<file path="config.mk">
export PLATFORM = ihp-sg13g2
export DESIGN_NAME = unary_iter
export DESIGN_NICKNAME = d
export VERILOG_FILES = /design/src/rtl/unary_iter.sv
export SDC_FILE = /design/constraint.sdc
export NUM_CORES = 1
export LEC_CHECK = 0
export ABC_AREA = 1
export BUFFER_PORTS_ARGS = -buffer_cell sg13g2_buf_2
export CORE_UTILIZATION = 35
export DETAILED_ROUTE_END_ITERATION = 7
export SLEW_MARGIN = 20
export SYNTH_ARGS = -nofsm -noshare
export SYNTH_HDL_FRONTEND = slang
export SYNTH_SLANG_ARGS = --single-unit
</file>
<file path="constraint.sdc">
create_clock -name clk -period 0.9 [get_ports clk]
set_input_delay 0.18 -clock clk [delete_from_list [all_inputs] [get_ports clk]]
set_output_delay 0.18 -clock clk [all_outputs]
set_load 0.05 [all_outputs]
</file>
<file path="src/rtl/unary_iter.sv">
// unary_iter: iterates over a thermometer-coded word, emitting one token per
// leading '1' bit (bit 0 upward). Each token is {eot, index}; eot marks the
// final token of the word. Bits after the first zero are ignored.
//
// Ports:
//   clk         clock, rising edge
//   rst         asynchronous active-low reset
//   din_valid   input word valid
//   din_ready   input word accepted when high with din_valid
//   din_data    thermometer word, bit 0 first
//   dout_valid  output token valid
//   dout_ready  downstream ready
//   dout_data   {eot, index}
module unary_iter #(
    parameter int unsigned DIN = 16,
    parameter int unsigned IW  = $clog2(DIN)
) (
    input  logic           clk,
    input  logic           rst,
    input  logic           din_valid,
    output logic           din_ready,
    input  logic [DIN-1:0] din_data,
    output logic           dout_valid,
    input  logic           dout_ready,
    output logic [IW:0]    dout_data
);

    typedef enum logic [0:0] {
        StIdle,
        StEmit
    } state_e;

    localparam logic [IW-1:0] IdxMax = IW'(DIN - 1);

    state_e         state_q, state_d;
    logic [DIN-1:0] shreg_q, shreg_d;
    logic [IW-1:0]  idx_q, idx_d;
    logic           last;
    logic           ready_int;

    // shreg[0] is the current bit; the run ends when the next bit is zero
    // or the final position of the word has been reached.
    assign last = ~shreg_q[1] | (idx_q == IdxMax);

    always_comb begin
        state_d    = state_q;
        shreg_d    = shreg_q;
        idx_d      = idx_q;
        ready_int  = 1'b0;
        dout_valid = 1'b0;
        dout_data  = '0;

        unique case (state_q)
            StIdle: begin
                ready_int = 1'b1;
                // A word with bit 0 clear is a zero count: consumed, no token.
                if (din_valid && din_data[0]) begin
                    state_d = StEmit;
                    shreg_d = din_data;
                    idx_d   = '0;
                end
            end
            StEmit: begin
                dout_valid = 1'b1;
                dout_data  = {last, idx_q};
                if (dout_ready) begin
                    if (!last) begin
                        shreg_d = shreg_q >> 1;
                        idx_d   = idx_q + IW'(1);
                    end else begin
                        // Last token leaves this cycle: accept the next word
                        // now so back-to-back words have no bubble.
                        ready_int = 1'b1;
                        if (din_valid && din_data[0]) begin
                            shreg_d = din_data;
                            idx_d   = '0;
                        end else begin
                            state_d = StIdle;
                            shreg_d = '0;
                            idx_d   = '0;
                        end
                    end
                end
            end
            default: begin
                state_d = StIdle;
            end
        endcase
    end

    // Held low throughout reset regardless of state.
    assign din_ready = ready_int & rst;

    always_ff @(posedge clk or negedge rst) begin
        if (!rst) begin
            state_q <= StIdle;
            shreg_q <= '0;
            idx_q   <= '0;
        end else begin
            state_q <= state_d;
            shreg_q <= shreg_d;
            idx_q   <= idx_d;
        end
    end

endmodule

</file>
## Word level (Yosys, flattened, before mapping)

Cells that the tools add are included.
W data, S select, Z words.

- Register bits after elaboration: 21
- Bits in latches: 0
- Bits in writable memories: 0
- Memory bits (read-only): 0
- Input bits: 20
- Output and inout bits: 7
- Logic and storage cells: 31
- Memories kept: 0

- Add/subtract/negate cells: 1
- Multipliers: 0
- Div/mod/pow operators: 0
- $lt $le $gt $ge: 0
- Equal/unequal tests: 3
- Shift operators: 0
- Mux-type cells: 18
- Bitwise operators: 4
- Reduce and logical (&&, ||, !) cells: 2

Operators by type and width:

| operator | number |
|---|---|
| $mux W16 | 4 |
| $pmux W16 S2 | 1 |
| $mux W4 | 3 |
| $pmux W4 S2 | 1 |
| $mux W1 | 6 |
| $mux W5 | 1 |
| $add A4 B1 Y4 const B | 1 |
| $eq A4 B4 Y1 const B | 1 |
| $ne A2 B2 Y1 const B | 2 |
| $pmux W1 S2 | 2 |
| $not A1 Y1 | 2 |
| $reduce_and A2 Y1 | 1 |
| $and A1 B1 Y1 | 1 |
| $logic_and A1 B1 Y1 | 1 |
| $or A1 B1 Y1 | 1 |

## Longest topological paths before layout

Gate-level depths: netlist of the first run.

- Word-level depth: 6
- Depth in mapped cells: 7
- Mapped depth without buffers: 6

## Worst setup path before layout of the first run

Ideal clock, no wire load.

- Path type: flip-flop to output port
- Start point: register state_q
- End point: output port din_ready
- Arrival time: 1.002 ns
- Required time: 0.720 ns
- Slack: -0.282 ns
- Cell stages (with the launch flop): 6
- Path buffers: 1
- Path through: dfrbpq_1 -> nand2_2 -> inv_4 -> nand2_2 -> buf_8 -> and3_1

- Cells in the longest elaborated chain, start to end: 3

Ends and longest elaborated chain:

| item | line | text |
|---|---|---|
| start, declared | 35 | `state_e state_q, state_d;` |
| start signal, assigned | 96 | `state_q <= StIdle;` |
| start signal, assigned | 100 | `state_q <= state_d;` |
| $not A1 Y1 | - |  |
| $pmux W1 S2 (*) | 53 | `unique case (state_q)` |
| $and A1 B1 Y1 (*) | 92 | `assign din_ready = ready_int & rst;` |
| end, declared | 21 | `output logic din_ready,` |

Every way passes the cells marked *; elsewhere a longest branch is shown, timed or not.

## Worst setup path after layout of the first run

- Start point: register idx_q[0]
- End point: output port din_ready

- Cells in the longest elaborated chain, start to end: 6

Ends and longest elaborated chain:

| item | line | text |
|---|---|---|
| start, declared | 37 | `logic [IW-1:0] idx_q, idx_d;` |
| start signal, assigned | 102 | `idx_q <= idx_d;` |
| $eq A4 B4 Y1 | 43 | `assign last = ~shreg_q[1] \| (idx_q == IdxMax);` |
| $or A1 B1 Y1 | 43 |  |
| $mux W1 | 67 | `if (!last) begin` |
| $mux W1 | 66 | `if (dout_ready) begin` |
| $pmux W1 S2 | 53 |  |
| $and A1 B1 Y1 | 92 |  |

Every way passes these cells.

==> reports/metrics.csv, run 1 <==
metric;value;unit
outcome;finished, violations left;
violated checks;negative setup slack;
Power, Total;4.55;mW
TAP cells;0;
number of synthesized register bits;20;
Synth Cell Area;2160;um^2
CTS clock-pin slew for the worst setup and hold paths;40;ps
Max VDD drop;7650;uV
placed cells;199;
Crit path required time;720;ps
worst-case clock skew;1.45;ps
CTS tree;built;
Seq/Total Area, Yosys;0.453;
Vias/cell;5.33;
total CTS buffers;5;
initial DRC count;79;
routed len/inst;19.7;um
area grow syn2layout;40.0;%
Die Footprint;12900;um^2
Antenna Nets Post-Route;0;
FILL cells;368;
reg2reg path depth;8;
register share of total power;0.428;
Routed WL;4340;um
grt total ovfl;0;
Worst-Skew Late Latency;190;ps
Total GRT Usage;0.0473;
Cells after Synth;153;
initial core utilization;0.366;
combinational share of power;0.475;
CP most frequent cell;nand2_2;
port bufs;26;
min Tclk post-route;1030;ps
Least-Margin Pin Slew;225;ps
fraction of layout cells with a size suffix above 1;0.443;
CTS Hold Bufs;0;
CP Launch Point;idx_q[0]$_DFFE_PN0P_;
CTS Sinks;20;
Metal4 routed WL;110;um
CP top delay family;simple AND/OR/NAND/NOR gates;
global-route wire length before repair;6650;um
Clock power frac;0.098;
HPWL Detailed;3150;um
via count;1179;
slowest CP cell;dfrbpq_2;
worst-path cell chain;nand2_2, nor2b_1, nand2_1, nand2_2, and3_2, buf_8;
internal power;3.05;mW
number of max-cap violations;0;
crit share post-route;1.15;
CP Depth;6;
routed length on Metal2;2380;um
Crit path largest cell delay;190;ps
final-report setup violation count;18;
worst reg2reg setup slack;-50;ps
critical path type;reg2out;
DR DRC count;0;
Leak;198;nW
multi-input logic area;1030;um^2
number of library cell types mapped by synthesis;23;
I/O pin count;27;
pwr dens;1500;nW/um^2
CP endpoint kind;primary output;
CP Capture Point;din_ready;
critical path peak fanout;4;
row cnt;20;
fin cells;221;
terminus of the critical flop-to-flop path;shreg_q[8]$_DFFE_PN0P_;
# diodes;0;
NetSw;1.51;mW
Die Wd;114;um
Core ar.;5910;um^2
max-fanout violation count;0;
slew margin rel.;0.910;
Chip Height;114;um
crit path DAT;850;ps
CP Launch Type;flip-flop;
H-Tree Level Count;2;
vias in the first global route;1220;
Hold Crit Class;in2reg;
setup slack after layout;-133;ps
clk buf depth;2;
Metal3 Routed Length;1860;um
syn_nets;173;
YS warnings;1;
Slew Limit Fails;0;
Avg Inst Size Synth;14.1;um^2
fmax;968;MHz
GPL Wtd Cong;0.481;
sum of buffers and inverters on the critical path;1;
RSZ-0062 raised after global routing;true;
Layout Nets;240;
flip-flop and latch area;989;um^2
Place WS;-44.5;ps
worst r2r src;idx_q[0]$_DFFE_PN0P_;
Final Hold Viols;0;
Initial DRT Pass Iterations;4;
initial antenna violation count;0;
sw frac;0.331;
clk root buf;buf_4;
pin count of the biggest net entering global routing;9;
-- state kept, by name, summed over array words and instances (netlist names) --
register and flops:
shreg_q 15, state_q 1, idx_q 4
-- cells in the final DEF, fill, tap and decap left out, drive strengths merged, types with 2 or more instances in the layout --
master	netlist	routed
buf	7	75
nor2	31	31
inv	24	24
dfrbpq	20	20
a21oi	19	19
nand3	16	16
nor3	15	15
nand2	12	12
o21ai	3	3
nor2b	2	2
-- metal layers --
layer,track usage,part of all wire,vias up
Metal1,-,-,645
Metal2,0.108,0.55,515
Metal3,0.0811,0.43,19
Metal4,0.00338,0.025,0
Metal5,0,0,-
-- cells in the mapped netlist --
master    instances  area (um^2)
inv_2             1         7.26
o21ai_1           3         27.2
inv_4             2         21.8
buf_1             1         7.26
nand4_1           1         10.9
buf_4             2         29.0
inv_1            21          114
nor3_2            2         32.7
buf_2             1         9.07
nor2b_1           2         18.1
a21oi_1          17          154
nor2_1           22          160
and3_1            1         12.7
nor2_2            9         98.0
nand2_1           9         65.3
nand2b_1          1         9.07
buf_8             3         70.8
nand2_2           3         32.7
nand3_1          16          145
dfrbpq_1         20          980
a22oi_1           1         10.8
nor3_1           13          118
a21oi_2           2         29.0
-- how the worst min path moves through the flow --
| stage | depth (start not counted) | to | startpoint |
|---|---|---|---|
| after floorplan | 2 | shreg_q[15]$_DFFE_PN0P_ | shreg_q[15]$_DFFE_PN0P_ |
| after global placement | 2 | shreg_q[15]$_DFFE_PN0P_ | shreg_q[15]$_DFFE_PN0P_ |
| after detailed placement | 2 | shreg_q[13]$_DFFE_PN0P_ | shreg_q[13]$_DFFE_PN0P_ |
| after CTS | 3 | shreg_q[9]$_DFFE_PN0P_ | din_data[9] |
| after global routing | 3 | shreg_q[2]$_DFFE_PN0P_ | din_data[2] |
| final | 3 | shreg_q[13]$_DFFE_PN0P_ | din_data[13] |
-- worst min-delay path: stages --
cell,delay (ps)
buf_2,60
nand3_1,40
a21oi_1,50
-- logic make-up after synthesis --
kind of cell	count (synthesis)	share of synthesized area
simple gates	79	0.325
flops	20	0.453
buf+inv	31	0.120
compound gates	23	0.102
-- stage by stage --
stage | TNS, ps | instance area [um^2] | util | hold WS, ps
global placement | -29.6 | 2530 | 0.428 | 288
floorplan | -210 | 2180 | - | 271
finish | -744 | 3030 | 0.512 | 165
detailed placement | -352 | 2530 | 0.428 | 294
CTS | -970 | 2810 | 0.475 | 166
global route | -1950 | 3030 | 0.512 | 163
-- power by group through the flow --
stage | Clock (mW) | Sequential [mW] | Combinational (mW)
2_1_floorplan | 0 | 1.96 | 1.19
3_3_place_gp | 0 | 1.94 | 1.63
3_5_place_dp | 0 | 1.95 | 1.64
4_1_cts | 0.453 | 1.94 | 1.87
5_1_grt | 0.489 | 1.98 | 2.35
6_report | 0.445 | 1.95 | 2.16
-- cell type report --
class,count,share of cell area
Clock buffer,8,0.0312
Inverter,24,0.0509
Multi-Input combinational cell,102,0.342
Sequential cell,20,0.327
Timing Repair Buffer,67,0.250
-- timing repair --
action                                  CTS  global route
cloned                                    0             0
pin swaps                                 3            14
endpoints found under the setup margin   12            25
setup buffers                             6            10
resized for setup                        23            30
(Power assumes the default switching activity.)
==> run 2, diff against run 1 <==
--- a/config.mk
+++ b/config.mk
@@ -8,6 +8,7 @@
 export ABC_AREA = 1
 export BUFFER_PORTS_ARGS = -buffer_cell sg13g2_buf_2
 export CORE_UTILIZATION = 35
+export CTS_BUF_LIST = sg13g2_buf_4 sg13g2_buf_8
 export DETAILED_ROUTE_END_ITERATION = 7
 export SLEW_MARGIN = 20
 export SYNTH_ARGS = -nofsm -noshare
==> run 2 against run 1 <==
  * The flow still finishes with violations (negative setup slack)
  * First-iteration DRC count unchanged
  * Hold slack worse by 0.67 ps
  * Sequential share of layout area rose by 0.059 points
  * Cell area is 0.18% lower
  * Critical path type unchanged
  * Largest power group unchanged
  * Non-clock buffer count stayed put
  * Sequential power about the same
==> reports/metrics.csv, run 2 (synthesis gave the netlist of run 1 again) <==
metric;value;unit;change
outcome;finished, violations left;;
violated checks;negative setup slack;;
commonest non-fill, non-tap cell in the layout;buf_2;;
CTS Hold Bufs;0;;unchanged
Initial DRT Pass Iterations;4;;unchanged
Layout Nets;240;;unchanged
Metal4 routed WL;154;um;+40%
routed len/inst;19.6;um;about the same
worst-case clock skew;1.09;ps;-0.358 ps
Antenna Nets Post-Route;0;;unchanged
slowest CP cell;dfrbpq_2;;
reg2reg path depth;8;;unchanged
flip-flop and latch area;989;um^2;unchanged
RSZ-0062 raised after global routing;true;;
CP endpoint kind;primary output;;
fraction of layout cells with a size suffix above 1;0.443;;unchanged
CTS clock-pin slew for the worst setup and hold paths;40;ps;about the same
multi-input logic area;1030;um^2;unchanged
# diodes;0;;unchanged
clk buf depth;2;;unchanged
area of all placed cells without fillers;3020;um^2;-0.18%
Routed WL;4340;um;about the same
Least-Margin Pin Slew;225;ps;unchanged
pwr dens;1500;nW/um^2;-0.39%
Crit path largest cell delay;190;ps;about the same
worst-path cell chain;nand2_2, nor2b_1, nand2_1, nand2_2, and3_2, buf_8;;
critical path peak fanout;4;;unchanged
GPL Wtd Cong;0.481;;unchanged
setup slack after layout;-133;ps;+0.00900 ps
slew margin rel.;0.910;;unchanged
min Tclk post-route;1030;ps;-0.00900 ps
DR DRC count;0;;unchanged
total CTS buffers;5;;unchanged
CTS Sinks;20;;unchanged
critical path type;reg2out;;
I/O pin count;27;;unchanged
Max VDD drop;7650;uV;about the same
global-route wire length before repair;6650;um;unchanged
pin count of the biggest net entering global routing;9;;unchanged
initial antenna violation count;0;;unchanged
CTS tree;built;;
Top reg by flops;shreg_q;;
Metal3 Routed Length;1860;um;about the same
initial core utilization;0.366;;unchanged
routed length on Metal2;2330;um;-2.0%
Crit path required time;720;ps;about the same
top flop regs;shreg_q: 15 flops, idx_q: 4 flops, state_q: 1 flops;;
port bufs;26;;unchanged
HPWL Detailed;3150;um;unchanged
most frequent cells in the layout;buf_2, buf_1, inv_1, nor2_1, nand3_1;;
TAP cells;0;;unchanged
max reg flops;15;;unchanged
Final Hold Viols;0;;unchanged
Core ar.;5910;um^2;unchanged
row cnt;20;;unchanged
grt total ovfl;0;;unchanged
Hold Crit Class;in2reg;;
Chip Height;114;um;unchanged
H-Tree Level Count;2;;unchanged
fmax;968;MHz;about the same
Leak;198;nW;+0.13%
final-report setup violation count;18;;unchanged
clk root buf;buf_4;;
WHS Path Cells;3;;unchanged
FILL cells;369;;+0.27%
placed inst area;2530;um^2;unchanged
Slew Limit Fails;0;;unchanged
initial DRC count;79;;unchanged
CP most frequent cell;nand2_2;;
crit path DAT;850;ps;about the same
via count;1183;;+0.34%
Place WS;-44.5;ps;unchanged
Die Footprint;12900;um^2;unchanged
max-fanout violation count;0;;unchanged
number of max-cap violations;0;;unchanged
Vias/cell;5.35;;+0.34%
crit share post-route;1.15;;about the same
Total GRT Usage;0.0473;;unchanged
vias in the first global route;1220;;unchanged
Worst-Skew Late Latency;190;ps;about the same
area grow syn2layout;39.8;%;
CP Launch Type;flip-flop;;
Die Wd;114;um;unchanged
[run 2: per-layer routing]
metal,global-route usage,up-vias,part of all wire
Metal1,-,644,-
Metal2,0.108,516,0.54
Metal3,0.0811,23,0.43
Metal4,0.00338,0,0.035
Metal5,0,-,0
[run 2: cell type report]
class,count,share of cell area
clock buffer,5,0.0240
clock inverter,3,0.00540
inverter,24,0.0510
multi-input combinational,102,0.342
sequential,20,0.327
timing repair buffer,67,0.250
[run 2: stage by stage]
step                TNS [ps]  hold slack (ps)   util  instances  power (mW)
floorplan               -210              271      -        153        3.15
global placement       -29.6              288  0.428        199        3.58
global route           -1940              163  0.511        221        4.80
CTS                     -961              165  0.475        213        4.24
detailed placement      -352              294  0.428        199        3.59
finish                  -710              164  0.511        221        4.53
[run 2: final timing paths]
| path | from | to | slack [ps] |
|---|---|---|---|
| min in group asynchronous | rst | shreg_q[14]$_DFFE_PN0P_ | 320 |
| setup reg to reg | idx_q[0]$_DFFE_PN0P_ | shreg_q[8]$_DFFE_PN0P_ | -50 |
| setup / recovery | idx_q[0]$_DFFE_PN0P_ | din_ready | -130 |
| max in group asynchronous | rst | shreg_q[6]$_DFFE_PN0P_ | 430 |
| hold / removal | din_data[13] | shreg_q[13]$_DFFE_PN0P_ | 160 |
| hold reg to reg | shreg_q[13]$_DFFE_PN0P_ | shreg_q[13]$_DFFE_PN0P_ | 310 |
[run 2: critical path, delay by kind of cell, from the launching register on]
kind | cells | cell delay, ps
buf+inv | 1 | 90
flops | 1 | 190
simple gates | 5 | 390
[run 2: power breakdown]
part | switching (mW) | internal [mW]
Clock | 0.205 | 0.214
Combinational | 1.16 | 1.00
Sequential | 0.145 | 1.80
Total | 1.51 | 3.02
[run 2: timing repair]
item / 4_1_cts / 5_1_grt
setup buffers: 6 / 10
resized for setup: 23 / 30
pin swaps: 3 / 14
endpoints found under the setup margin: 12 / 25
==> run 3, diff against run 2 <==
==> constraint.sdc (replaced) <==
create_clock -name clk -period 1 [get_ports clk]
set_input_delay 0.2 -clock clk [delete_from_list [all_inputs] [get_ports clk]]
set_output_delay 0.2 -clock clk [all_outputs]
set_load 0.05 [all_outputs]
==> run 3 against run 2 <==
  * The run still ends with negative setup slack unresolved
  * First-iteration DRC count down 48%
  * Global-route usage hardly changed
  * Routed wire length fell by 1.6%
  * Core utilization is 4.0 points lower
  * Die area unchanged
  * Register-to-register slack improved by 70 ps
  * Hold slack improved by 21 ps
  * Critical endpoint is now dout_data[4]
  * Highest routed layer unchanged
==> reports/metrics.csv, run 3 (synthesis gave the netlist of run 1 again) <==
metric;value;unit;change
outcome;finished, violations left;;
violated checks;negative setup slack;;
Vias/cell;5.35;;-0.10%
initial core utilization;0.366;;unchanged
via count;1139;;-3.7%
CTS Hold Bufs;0;;unchanged
fmax;937;MHz;
Layout Nets;232;;-3.3%
Clock power frac;0.104;;+0.011
CP endpoint kind;primary output;;
Core ar.;5910;um^2;unchanged
slew margin rel.;0.910;;about the same
Place WS;1.19;ps;+45.6 ps
Metal4 usage;0;;-0.00338
CTS Sinks;20;;unchanged
final-report setup violation count;2;;-16
Least-Margin Pin Slew;226;ps;+0.151 ps
busiest layer in global routing;Metal2;;
internal power;2.50;mW;-17%
top flop regs;shreg_q: 15 flops, idx_q: 4 flops, state_q: 1 flops;;
register share of total power;0.468;;+0.038
worst reg2reg setup slack;20;ps;+70 ps
H-Tree Level Count;2;;unchanged
sum of buffers and inverters on the critical path;2;;+1
RSZ-0062 raised after global routing;true;;
fin cells;213;;-3.6%
Top reg by flops;shreg_q;;
clk root buf;buf_4;;
placed cells;192;;-3.5%
Leak;209;nW;+5.4%
# diodes;0;;unchanged
fraction of layout cells with a size suffix above 1;0.333;;-0.110
pin count of the biggest net entering global routing;9;;unchanged
CP Capture Point;dout_data[4];;
initial antenna violation count;0;;unchanged
Total GRT Usage;0.0470;;-0.000326
most frequent cells in the layout;buf_2, inv_1, nor2_1, buf_1, a21oi_1;;
final hold slack;185;ps;+20.6 ps
CP Launch Type;flip-flop;;
max-fanout violation count;0;;unchanged
global-route wire length before repair;6560;um;-1.4%
commonest non-fill, non-tap cell in the layout;buf_2;;
critical path type;reg2out;;
row cnt;20;;unchanged
initial DRC count;41;;-48%
Crit path largest cell delay;200;ps;about the same
clk buf depth;2;;unchanged
crit share post-route;1.07;;
min Tclk post-route;1070;ps;
pwr dens;1340;nW/um^2;-10%
Metal3 Track Usage GR;0.0791;;-0.00200
GPL Wtd Cong;0.491;;+2.0%
slowest CP cell;dfrbpq_2;;
DR DRC count;0;;unchanged
worst-path cell chain;nand2_2, buf_4, nor3_2, nor2b_2, nor2_2, buf_8;;
port bufs;26;;unchanged
reg2reg path depth;9;;+1
routed len/inst;20.1;um;+2.1%
TAP cells;0;;unchanged
terminus of the critical flop-to-flop path;shreg_q[14]$_DFFE_PN0P_;;
total CTS buffers;5;;unchanged
Chip Height;114;um;unchanged
HPWL Detailed;3270;um;+3.5%
Power, Total;3.74;mW;-17%
CP Launch Point;idx_q[0]$_DFFE_PN0P_;;
Die Wd;114;um;unchanged
Max VDD drop;7720;uV;+0.90%
Routed WL;4270;um;-1.6%
grt Metal2 use;0.113;;+0.00450
Worst-Skew Late Latency;190;ps;about the same
crit path DAT;870;ps;+20 ps
CTS tree;built;;
Die Footprint;12900;um^2;unchanged
critical path peak fanout;3;;-1
Slew Limit Fails;0;;unchanged
CP Depth;6;;unchanged
Initial DRT Pass Iterations;4;;unchanged
number of max-cap violations;0;;unchanged
NetSw;1.24;mW;-18%
vias in the first global route;1127;;-7.6%
combinational share of power;0.428;;-0.049
CTS clock-pin slew for the worst setup and hold paths;40;ps;about the same
worst-case clock skew;2.45;ps;+1.36 ps
setup TNS;-124;ps;+586 ps
I/O pin count;27;;unchanged
Final Hold Viols;0;;unchanged
Hold Crit Class;in2reg;;
worst r2r src;idx_q[0]$_DFFE_PN0P_;;
CP top delay family;simple AND/OR/NAND/NOR gates;;
Antenna Nets Post-Route;0;;unchanged
Crit path required time;800;ps;+80 ps
max reg flops;15;;unchanged
WHS Path Cells;3;;unchanged
sw frac;0.332;;-0.00128
area grow syn2layout;28.8;%;
setup slack after layout;-67.8;ps;+65.1 ps
grt total ovfl;0;;unchanged
[run 3: cell types whose count changed in the layout (fill, tap and decap cells not counted), moves of 3 or more]
cell / change
nor3_1: +8
buf_1: -4
buf_4: +3
nor3_2: -8
a21oi_2: -5
inv_1: +4
inv_2: -3
buf_8: -5
nor2_1: +3
nor2_2: -3
a21oi_1: +5
[run 3: area by class of cell]
cell class              count  area [um^2]
fillers                   378         3130
flip-flops and latches     20          987
multi-input cells         102          931
repair buffers             59          635
inverters                  24          143
clock buffers               5         72.6
clock inverters             3         16.3
[run 3: worst min-delay path by stage]
stage / start / endpoint / slack, ps
3_5_place_dp: shreg_q[10]$_DFFE_PN0P_ / shreg_q[10]$_DFFE_PN0P_ / 290
3_3_place_gp: shreg_q[15]$_DFFE_PN0P_ / shreg_q[15]$_DFFE_PN0P_ / 290
2_1_floorplan: shreg_q[15]$_DFFE_PN0P_ / shreg_q[15]$_DFFE_PN0P_ / 270
6_report: din_data[3] / shreg_q[3]$_DFFE_PN0P_ / 180
4_1_cts: din_data[3] / shreg_q[3]$_DFFE_PN0P_ / 180
5_1_grt: din_data[2] / shreg_q[2]$_DFFE_PN0P_ / 180
[run 3: per-layer routing]
metal | routed length [um] | vias to the layer above
Metal2 | 2260 | 490
Metal4 | 78 | 0
Metal3 | 1930 | 22
Metal1 | - | 627
Metal5 | 0 | -
[run 3: repair_timing]
item	4_1_cts	5_1_grt
resized for setup	7	18
endpoints found under the setup margin	5	19
pin swaps	3	2
setup buffers	14	1
[run 3: power groups by stage]
stage          clock network, mW  registers (mW)  logic (mW)
6_report                   0.387            1.75        1.60
5_1_grt                    0.425            1.78        1.76
4_1_cts                    0.393            1.75        1.53
3_5_place_dp                   0            1.76        1.40
3_3_place_gp                   0            1.75        1.39
2_1_floorplan                  0            1.77        1.07
[run 3: worst reg2reg max path: stages, from the launching register on]
cell      delay [ps]
dfrbpq_2         200
nand2_2           70
buf_4             80
nor3_2           100
buf_1            110
buf_8             80
buf_1             80
nor3_1            50
nor2_2            50
a21oi_1           60
[run 3: metrics by stage]
stage          cell area [um^2]   util
5_1_grt                    2790  0.471
3_5_place_dp               2460  0.416
3_3_place_gp               2460  0.416
4_1_cts                    2690  0.455
2_1_floorplan              2180      -
6_report                   2790  0.471
